===== config.mk =====
export PLATFORM = asap7
export DESIGN_NAME = receptor_serie_paralelo
export DESIGN_NICKNAME = d
export VERILOG_FILES = /design/src/rtl/receptor_serie_paralelo_pkg.sv /design/src/rtl/receptor_serie_paralelo_contador.sv /design/src/rtl/receptor_serie_paralelo.sv
export SDC_FILE = /design/constraint.sdc
export NUM_CORES = 1
export LEC_CHECK = 0
export BUFFER_PORTS_ARGS = -buffer_cell BUFx2_ASAP7_75t_R
export CAP_MARGIN = 20
export CORE_MARGIN = 1.2
export CORE_UTILIZATION = 55
export CORNER = BC
export DETAILED_ROUTE_END_ITERATION = 10
export GPL_TIMING_DRIVEN = 0
export PLACE_DENSITY = 0.75
export SYNTH_ARGS = -nofsm -noshare
export SYNTH_HDL_FRONTEND = slang
export SYNTH_HIERARCHICAL = 1
export SYNTH_MINIMUM_KEEP_SIZE = 0
export SYNTH_SLANG_ARGS = --single-unit

===== constraint.sdc =====
# times in ps, capacitances in fF
create_clock -name clk -period 361 [get_ports clk]
set_input_delay 72.2 -clock clk [delete_from_list [all_inputs] [get_ports clk]]
set_output_delay 72.2 -clock clk [all_outputs]
set_load 0.5 [all_outputs]

===== src/rtl/receptor_serie_paralelo_pkg.sv =====
// Shared framing constants and FSM encodings for the serial-to-parallel sensor receiver.
// The sync window helper is the single definition of what a valid frame boundary looks like.
package receptor_serie_paralelo_pkg;

  localparam int FRAME_LEN   = 16;
  localparam int PAYLOAD_LSB = 3;
  localparam int PAYLOAD_MSB = 9;

  localparam logic [15:0] SYNC_PATTERN = 16'hF803;
  localparam logic [15:0] SYNC_MASK    = 16'hFC07;

  localparam logic [1:0] ST_HUNT    = 2'd0;
  localparam logic [1:0] ST_CONFIRM = 2'd1;
  localparam logic [1:0] ST_LOCKED  = 2'd2;

  function automatic logic is_sync(input logic [15:0] w);
    return (w & SYNC_MASK) == SYNC_PATTERN;
  endfunction

endpackage


===== src/rtl/receptor_serie_paralelo_contador.sv =====
// Mod-16 bit position counter within a frame; fin flags the last bit of the frame.
module contador_trama
  import receptor_serie_paralelo_pkg::*;
(
  input  logic       clk,
  input  logic       reset,
  input  logic       clr,
  output logic [3:0] cnt,
  output logic       fin
);

  always_ff @(posedge clk) begin
    if (reset || clr) cnt <= 4'd0;
    else              cnt <= cnt + 4'd1;
  end

  assign fin = (cnt == 4'(FRAME_LEN - 1));

endmodule


===== src/rtl/receptor_serie_paralelo.sv =====
// Frame aligner for the 7-sensor serial stream: hunts for the sync window, confirms it over
// consecutive frames, then presents each good frame's payload in parallel.
//
// state      | meaning
// -----------+-----------------------------------------------------------
// ST_HUNT    | searching every clk for a sync window
// ST_CONFIRM | candidate alignment found, checking following boundaries
// ST_LOCKED  | aligned; payload published, consecutive bad frames counted
module receptor_serie_paralelo
  import receptor_serie_paralelo_pkg::*;
#(
  parameter int CONFIRM_FRAMES = 2,
  parameter int MAX_ERRORS     = 3
) (
  input  logic       clk,
  input  logic       reset,
  input  logic       din,
  output logic [6:0] datos,
  output logic       trama_valida,
  output logic       error_trama,
  output logic       enganchado
);

  localparam logic [2:0] CONF_TGT = 3'(CONFIRM_FRAMES);
  localparam logic [2:0] ERR_TGT  = 3'(MAX_ERRORS);

  logic [15:0] sr, sr_next;
  logic        match;
  logic [1:0]  state;
  logic [2:0]  conf, err;
  logic [3:0]  bit_cnt;
  logic        fin;
  logic        unused_bits;

  assign sr_next = {din, sr[15:1]};
  assign match   = is_sync(sr_next);

  // bit_cnt only matters through fin; sr[0] is consumed via sr_next before it is shifted out
  assign unused_bits = ^{bit_cnt, sr[0]};

  // Held at zero while hunting so the first boundary check lands 16 shifts after the match
  contador_trama u_contador (
    .clk   (clk),
    .reset (reset),
    .clr   (state == ST_HUNT),
    .cnt   (bit_cnt),
    .fin   (fin)
  );

  assign enganchado = (state == ST_LOCKED);

  always_ff @(posedge clk) begin
    if (reset) begin
      sr           <= 16'd0;
      state        <= ST_HUNT;
      conf         <= 3'd0;
      err          <= 3'd0;
      datos        <= 7'd0;
      trama_valida <= 1'b0;
      error_trama  <= 1'b0;
    end else begin
      sr           <= sr_next;
      trama_valida <= 1'b0;
      error_trama  <= 1'b0;
      case (state)
        ST_HUNT: begin
          if (match) begin
            datos <= sr_next[PAYLOAD_MSB:PAYLOAD_LSB];
            conf  <= 3'd1;
            err   <= 3'd0;
            state <= (CONF_TGT == 3'd1) ? ST_LOCKED : ST_CONFIRM;
          end
        end
        ST_CONFIRM: begin
          if (fin) begin
            if (match) begin
              conf <= conf + 3'd1;
              if (conf + 3'd1 == CONF_TGT) begin
                state        <= ST_LOCKED;
                datos        <= sr_next[PAYLOAD_MSB:PAYLOAD_LSB];
                trama_valida <= 1'b1;
              end
            end else begin
              state <= ST_HUNT;
              conf  <= 3'd0;
            end
          end
        end
        ST_LOCKED: begin
          if (fin) begin
            if (match) begin
              datos        <= sr_next[PAYLOAD_MSB:PAYLOAD_LSB];
              trama_valida <= 1'b1;
              err          <= 3'd0;
            end else begin
              error_trama <= 1'b1;
              if (err + 3'd1 == ERR_TGT) begin
                state <= ST_HUNT;
                err   <= 3'd0;
                conf  <= 3'd0;
              end else begin
                err <= err + 3'd1;
              end
            end
          end
        end
        default: begin
          state <= ST_HUNT;
          conf  <= 3'd0;
          err   <= 3'd0;
        end
      endcase
    end
  end

endmodule


## Word level (Yosys, flattened, before mapping)

Cells that the tools add are included.

- Register bits after elaboration: 37
- Bits in latches: 0
- RAM bits: 0
- Bits in read-only memories: 0
- Bits of input ports: 3
- Output and inout bits: 10
- Logic and storage cells: 69
- Memories: 0

- $add $sub $neg: 3
- Multipliers: 0
- Div/mod/pow operators: 0
- Order comparisons: 0
- Equal/unequal tests: 14
- Shifts and indexed selects: 0
- Muxes and demuxes: 33
- Bitwise logic cells: 3
- Reduce and logical (&&, ||, !) cells: 8

Operators with widths:

| kind | count |
|---|---|
| 2-to-1 mux 7 bit | 5 |
| 2-to-1 mux 3 bit | 10 |
| one-hot mux 7 bit (3 select lines) | 1 |
| one-hot mux 3 bit (3 select lines) | 2 |
| 2-to-1 mux 2 bit | 7 |
| inequality test 2 bit, second input constant | 5 |
| AND reduction 5 bit | 2 |
| equality test 9 bit, second input constant | 1 |
| adder 3 x 1 -> 3 bit, second input constant | 2 |
| equality test 3 x 2 -> 1 bit, second input constant | 2 |
| 2-to-1 mux 1 bit | 6 |
| one-hot mux 2 bit (3 select lines) | 1 |
| AND reduction 6 bit | 1 |
| adder 4 x 1 -> 4 bit, second input constant | 1 |
| equality test 4 bit, second input constant | 1 |
| inequality test 2 x 1 -> 1 bit, second input constant | 2 |
| inequality test 3 bit, second input constant | 1 |
| inverter 1 bit | 3 |
| AND reduction 3 bit | 1 |
| nonzero test 3 bit | 1 |
| OR reduction 3 bit | 1 |
| equality test 2 x 1 -> 1 bit, second input constant | 1 |
| equality test 2 bit, second input constant | 1 |
| logical NOT 2 bit | 1 |
| 2 further kinds | 2 |

## Longest topological paths before layout

Gate-level depths: netlist of the first run.

- Depth in word-level cells: 6
- Gate-level depth with buffers: 9
- Mapped depth without buffers: 7

## Modules after synthesis

Netlist of the first run, hierarchy kept.

By module, submodules not included:

| module | times used | cells each | area an instance (sq um) | seq. area each (sq um) |
|---|---|---|---|---|
| receptor_serie_paralelo | 1 | 156 | 19.975 | 9.331 |
| contador_trama | 1 | 23 | 3.120 | 1.166 |

## Least setup slack after synthesis of the first run

No wires, ideal clock.

- Path type: reg-to-reg
- From: reg u_contador.cnt[1]
- To: reg datos[3]
- Library setup time: 15.2 ps
- Arrival time: 207.9 ps
- Required time: 345.8 ps
- Path slack: 137.9 ps
- Cell stages (with the launch flop): 10
- Path buffers: 2
- Clock period less this slack: 223.1 ps
- Path through: DFFHQNx1 BUFx6f OR3x1 NOR2x1 INVx1 OR5x1 AO21x2 BUFx3 NAND2x1 OA211x2

- Word-level cells in the longest chain between the ends: 3
- Elaborated cells between the ends (all ways): 4
- Classes of those cells: eq/ne (3); reduce/logical (1)

RTL lines:

| what | RTL line | source |
|---|---|---|
| from (decl) | receptor_serie_paralelo_contador.sv:8 | `output logic [3:0] cnt,` |
| from (signal assigned) | receptor_serie_paralelo_contador.sv:14 | `else cnt <= cnt + 4'd1;` |
| equality test 4 bit (*) | receptor_serie_paralelo_contador.sv:17 | `assign fin = (cnt == 4'(FRAME_LEN - 1));` |
| named net fin | receptor_serie_paralelo.sv:32 | `logic fin;` |
| inequality test 2 bit (no line) / inequality test 2 x 1 -> 1 bit (equally long branches) | -- |  |
| AND reduction 5 bit (no line) (*) | -- |  |
| to (signal assigned) | receptor_serie_paralelo.sv:68 | `datos <= sr_next[PAYLOAD_MSB:PAYLOAD_LSB];` |
| to (signal assigned) | receptor_serie_paralelo.sv:80 | `datos <= sr_next[PAYLOAD_MSB:PAYLOAD_LSB];` |
| to (signal assigned) | receptor_serie_paralelo.sv:92 | `datos <= sr_next[PAYLOAD_MSB:PAYLOAD_LSB];` |
| to (decl) | receptor_serie_paralelo.sv:18 | `output logic [6:0] datos,` |

Mark *: on every way through the listed nets, which the timed path passes. The rest lies on a longest branch.
A chain may end at the register's enable or synchronous reset.

## Final worst setup path of the first run

Same ends and word-level chain as after synthesis.

==> results of run 1 <==
cell type report:
cell class / count / area, um2
fill: 209 / 13.49
sequential: 36 / 10.50
multi-input combinational: 98 / 10.13
inverter: 32 / 1.400
tap: 46 / 1.341
clock buffer: 8 / 0.9477
buffer: 9 / 0.8894
timing repair buffer: 12 / 0.8748
power by group:
part	switching [mW]	internal [mW]
Clock	0.0496	0.0626
Combinational	0.00350	0.00169
Sequential	0.000730	0.150
Total	0.0539	0.214
worst max-delay path by stage:
stage | start | endpoint | slack [ps]
floorplan | u_contador/cnt[1] | datos[3] | 139
global placement | u_contador/cnt[0] | datos[4] | 129
detailed placement | u_contador/cnt[1] | datos[5] | 127
CTS | u_contador/cnt[1] | datos[3] | 128
global route | u_contador/cnt[1] | datos[4] | 120
finish | u_contador/cnt[1] | datos[3] | 128
cells in the final DEF (no fill, tap or decap):
cell	n
AO31x2	1
INVx1	32
AND4x2	1
AND3x2	1
AO33x2	2
XOR2x1	1
OR3x1	7
BUFx6f	3
OA21x2	4
BUFx3	1
BUFx4f	1
AND4x1	2
NOR3x1	1
NAND2x1	12
OR4x1	2
AOI21x1	2
XNOR2x2	1
OR5x1	3
AOI211x1	2
AO32x1	2
OAI21x1	1
NOR2x1	20
DFFHQNx1	36
AO221x1	1
AND3x1	5
OA31x2	1
BUFx2	22
OA211x2	9
AO21x2	1
AO21x1	5
BUFx12	2
OR2x2	3
AND5x1	1
AND2x2	7
metal layers:
metal | global-route usage [%] | routed length [um] | vias to the layer above
M1 | - | - | 612
M2 | 12.75 | 133 | 745
M3 | 10.64 | 161 | 60
M4 | 2.328 | 22 | 13
M5 | 1.765 | 5 | 0
M6 | 0 | 0 | 0
M7 | 0 | 0 | -
worst max-delay path, cell delays in order, from the launching register on:
cell and delay, ps:
DFFHQNx1 41, BUFx6f 17, OR3x1 24, NOR2x1 15, INVx1 15, OR5x1 34
AO21x2 26, BUFx3 23, NAND2x1 9, OA211x2 20
registers in the layout, summed over array words and instances (netlist names):
signal	flops
u_contador/cnt	4
state	2
sr	15
datos	7
error_trama	1
conf	3
trama_valida	1
err	3
==> flow_metrics.py, run 1 <==
metrics = {
    "floorplanning": {
        "dieArea_um2": 78.41,
        "core_um2": 39.57,
        "initial_core_util_pct": 57.92,
        "row_count": 23,
        "num_io_pins": 13,
        "die_h_um": 8.855,
        "die_w_um": 8.855,
    },
    "worst_setup_path": {
        "end_kind": "flop",
        "r2r-end": "datos[3]",
        "setup.worst_path.start_class": "flop",
        "crit_type": "flop to flop",
        "crit_arrival_ps": 263,
        "r2r-start": "u_contador/cnt[1]",
        "cp.required_ps": 391,
        "worstPathMaxFanout": 10,
        "reg2regPathDepth": 9,
        "worst-r2r-setup-slack_ps": 128,
    },
    "clocking": {
        "cts-resized-gates": 0,
        "clkTransAtPathRegs_ps": 24,
        "cts_max_path_buffers": 2,
        "cts_max_level": 2,
        "insertion_delay_ps": 38,
        "hold_buffers": 0,
        "cts_num_sinks": 36,
        "postCtsSetupBuffers": 0,
        "cts_tree": "done",
        "root_buffer": "BUFx2",
        "numCtsBuffers": 5,
    },
    "timing": {
        "finalSetupTns_ps": 0,
        "worst_pin_slew_ps": 42.32,
        "fin_crit_sh_pct": 64.52,
        "fin_ws_ps": 128.1,
        "rsz0062_at_grt": "false",
        "setup_viol_count_final": 0,
        "hold_viol": 0,
        "slew_violations": 0,
        "skew_ps": 3.979,
        "period_needed_ps": 232.9,
        "fmaxAchievable_mhz": 4294,
        "hold_ws_ps": 35.97,
        "slew_headroom_pct": 86.77,
    },
    "detailed_routing": {
        "drc_errors": 0,
        "vias": 1430,
        "antenna_violating_nets_post_route": 0,
        "first_iter_violations": 42,
        "drt-pass1-iter-count": 2,
        "routedWlPerCell_um": 1.340,
        "post_drt_via_cell_ratio": 5.934,
        "routed_wl_um": 323,
    },
    "place": {
        "io_buffers": 12,
        "dp_cells": 233,
        "dp_slack_ps": 126.8,
        "routabilityCongestion": 0.4843,
        "hpwlAfterDp_um": 242.5,
        "placed_area_um2": 25.14,
    },
    "synth": {
        "syn_nets": 178,
        "synth_warnings": 33,
        "synth_cells": 175,
        "syn-cell-area_um2": 22.92,
        "syn_avg_cell_area_um2": 0.1310,
    },
    "grt": {
        "grt_pass1_wl_um": 575,
        "grt_usage_pct": 5.646,
        "gr-total-overflow": 0,
        "grt_pass1_vias": 1398,
        "grt_max_degree": 12,
    },
    "worst_hold_path": {
        "min_path_type": "flop to flop",
        "worstHoldStart": "sr[4]",
        "worstHoldEndpoint": "sr[3]",
        "hold_path_depth": 1,
    },
    "cells_and_area": {
        "fin_util_pct": 65.92,
        "layout.cells.non_filler": 241,
        "diodes": 0,
        "final_layout_size_suffix_gt1_share_pct": 30.77,
        "fin_area_um2": 26.08,
        "fin_nets": 197,
        "area.growth.synth_to_final_pct": 13.80,
    },
    "pwr": {
        "power_density_mw_per_mm2": 10270,
        "total_power_mw": 0.2679,
        "cellLeakagePower_nw": 16.17,
        "ir_worst_vdd_mv": 2.777,
    },
    "outcome": {
        "status": "completed",
    },
    "job": {
        "cap_violations": 0,
    },
}
Power figures use the tool's default switching activity.
==> run 2: changes to the inputs <==
Settings changed: CORE_UTILIZATION 55 to 53.
Clock period 361 ps to 200 ps, I/O delays scaled along.
==> run 2 against run 1 <==
Combinational power increased by 86%. Clock skew fell by 0.37 ps. Sequential power up 81%. First-iteration DRC count fell by 24%. Register-to-register slack lost 130 ps. Largest cell class unchanged. Highest routed layer unchanged.
==> flow_metrics.py, run 2 (synthesis gave the netlist of run 1 again) <==
metrics = {
    "timing": {
        "worst_pin_slew_ps": 42.97,
        "hold_viol": 0,
        "fmaxAchievable_mhz": 5053,
        "rsz0062_at_grt": "true",
        "setup_viol_count_final": 0,
        "fin_crit_sh_pct": 98.95,
        "skew_ps": 3.605,
        "finalSetupTns_ps": 0,
        "period_needed_ps": 197.9,
        "slew_headroom_pct": 86.57,
        "slew_violations": 0,
        "hold_ws_ps": 14.29,
    },
    "worst_setup_path": {
        "path_cells": "OR3x1 > OR5x1 > BUFx6f > OA21x2 > AO32x1 > AO33x2",
        "crit_family": "compound AO/OA/AOI/OAI gates",
        "slowest_delay_ps": 48,
        "crit_arrival_ps": 237,
        "worstPathMaxFanout": 7,
        "cp.required_ps": 239,
        "cpMaxStageDelayCell": "DFFHQNx1",
        "end_kind": "flop",
        "crit_type": "flop to flop",
        "setup.worst_path.start_class": "flop",
        "critPathBufInv": 1,
    },
    "detailed_routing": {
        "drt-pass1-iter-count": 4,
        "route.m3.wl_um": 178,
        "routedWlPerCell_um": 1.397,
        "post_drt_via_cell_ratio": 5.825,
        "wl_m2_um": 138,
        "routed_wl_um": 352,
        "antenna_violating_nets_post_route": 0,
        "vias": 1468,
        "m4_length_um": 25,
        "first_iter_violations": 32,
        "drc_errors": 0,
    },
    "clocking": {
        "cts_max_path_buffers": 2,
        "hold_buffers": 0,
        "root_buffer": "BUFx2",
        "clkTransAtPathRegs_ps": 26,
        "cts_num_sinks": 36,
        "cts_tree": "done",
        "insertion_delay_ps": 39,
        "numCtsBuffers": 5,
        "cts_max_level": 2,
    },
    "cells_and_area": {
        "fin_nets": 208,
        "final_common_cell": "DFFHQNx1",
        "diodes": 0,
        "area.growth.synth_to_final_pct": 19.40,
        "layout.cells.non_filler": 252,
        "n_fill_cell": 236,
        "final_layout_size_suffix_gt1_share_pct": 36.41,
        "reg_top3": "sr x15, datos x7, u_contador/cnt x4",
        "final_cell_mix": "34 x DFFHQNx1, 31 x INVx1, 22 x BUFx2",
        "regMostFlops": "sr",
        "largest_reg_flops": 15,
    },
    "pwr": {
        "netSwitchingPower_mw": 0.1069,
        "pwr-share-seq_pct": 52.5,
        "p_int_mw": 0.4102,
        "ir_worst_vdd_mv": 7.227,
        "swShare_pct": 20.68,
        "power_density_mw_per_mm2": 18900,
        "cellLeakagePower_nw": 18.35,
        "p_clk_share_pct": 45.6,
        "combPwrFrac_pct": 1.9,
    },
    "floorplanning": {
        "die_h_um": 8.976,
        "initial_core_util_pct": 56.49,
        "die_w_um": 8.976,
        "row_count": 23,
        "num_io_pins": 13,
        "core_um2": 40.58,
        "dieArea_um2": 80.57,
    },
    "outcome": {
        "status": "completed",
    },
    "place": {
        "dp_cells": 233,
        "hpwlAfterDp_um": 254.5,
        "routabilityCongestion": 0.4997,
        "io_buffers": 12,
    },
    "job": {
        "cap_violations": 0,
    },
    "grt": {
        "grt_pass1_vias": 1414,
        "gr-total-overflow": 0,
        "grt_usage_pct": 5.900,
        "grt_max_degree": 13,
        "grt_pass1_wl_um": 602,
    },
    "worst_hold_path": {
        "min_path_type": "primary input to flop",
    },
}
## run 2: per-stage QoR
step / cell area [um2] / total power [mW] / utilization [%] / setup slack [ps]
floorplan: 23.01 / 0.2898 / - / -12.28
global placement: 25.22 / 0.2922 / 62.16 / -21.82
detailed placement: 25.22 / 0.2923 / 62.16 / -23.58
CTS: 26.91 / 0.5182 / 66.33 / -4.900
global route: 27.37 / 0.5295 / 67.45 / -4.270
finish: 27.37 / 0.5172 / 67.45 / 2.100
## run 2: area by class of cell
cell class                 count  area [um2]  share of cell area (%)
sequential                    36       10.53                   38.47
clock buffer                   7       1.035                   3.783
inverter                      32       1.414                   5.168
tap                           46       1.341                   4.901
multi-input combinational     98       10.19                   37.24
clock inverter                 1     0.07290                  0.2664
timing repair buffer          25       2.114                   7.725
buffer                         7      0.6707                   2.451
## run 2: path summary, 6_finish.rpt
kind / end / slack [ps] / cells after the start / start
max: conf[1] / 2 / 6 / sr[13]
min: sr[15] / 14 / 2 / din
max reg2reg: conf[1] / 2 / 6 / sr[13]
min reg2reg: sr[9] / 35 / 1 / sr[10]
## run 2: per-layer routing
metal / global-route usage (%) / vias to the layer above / share of wire, %
M6: 0 / 0 / 0
M1: - / 633 / -
M5: 2.444 / 0 / 2.6
M4: 2.607 / 9 / 7.1
M2: 12.20 / 774 / 39
M7: 0 / - / 0
M3: 11.60 / 52 / 51
## run 2: power by group through the flow
| stage | clock network (mW) | logic [mW] | registers (mW) |
|---|---|---|---|
| floorplan | 0 | 0.00717 | 0.283 |
| global placement | 0 | 0.00935 | 0.283 |
| detailed placement | 0 | 0.00950 | 0.283 |
| CTS | 0.237 | 0.00951 | 0.272 |
| global route | 0.247 | 0.0103 | 0.272 |
| finish | 0.236 | 0.00966 | 0.272 |
## run 2: repair_timing
action,4_1_cts,5_1_grt
resized for setup,3,2
setup buffers,5,7
pin swaps,8,10
cloned,1,0
setup endpoints to repair,8,12
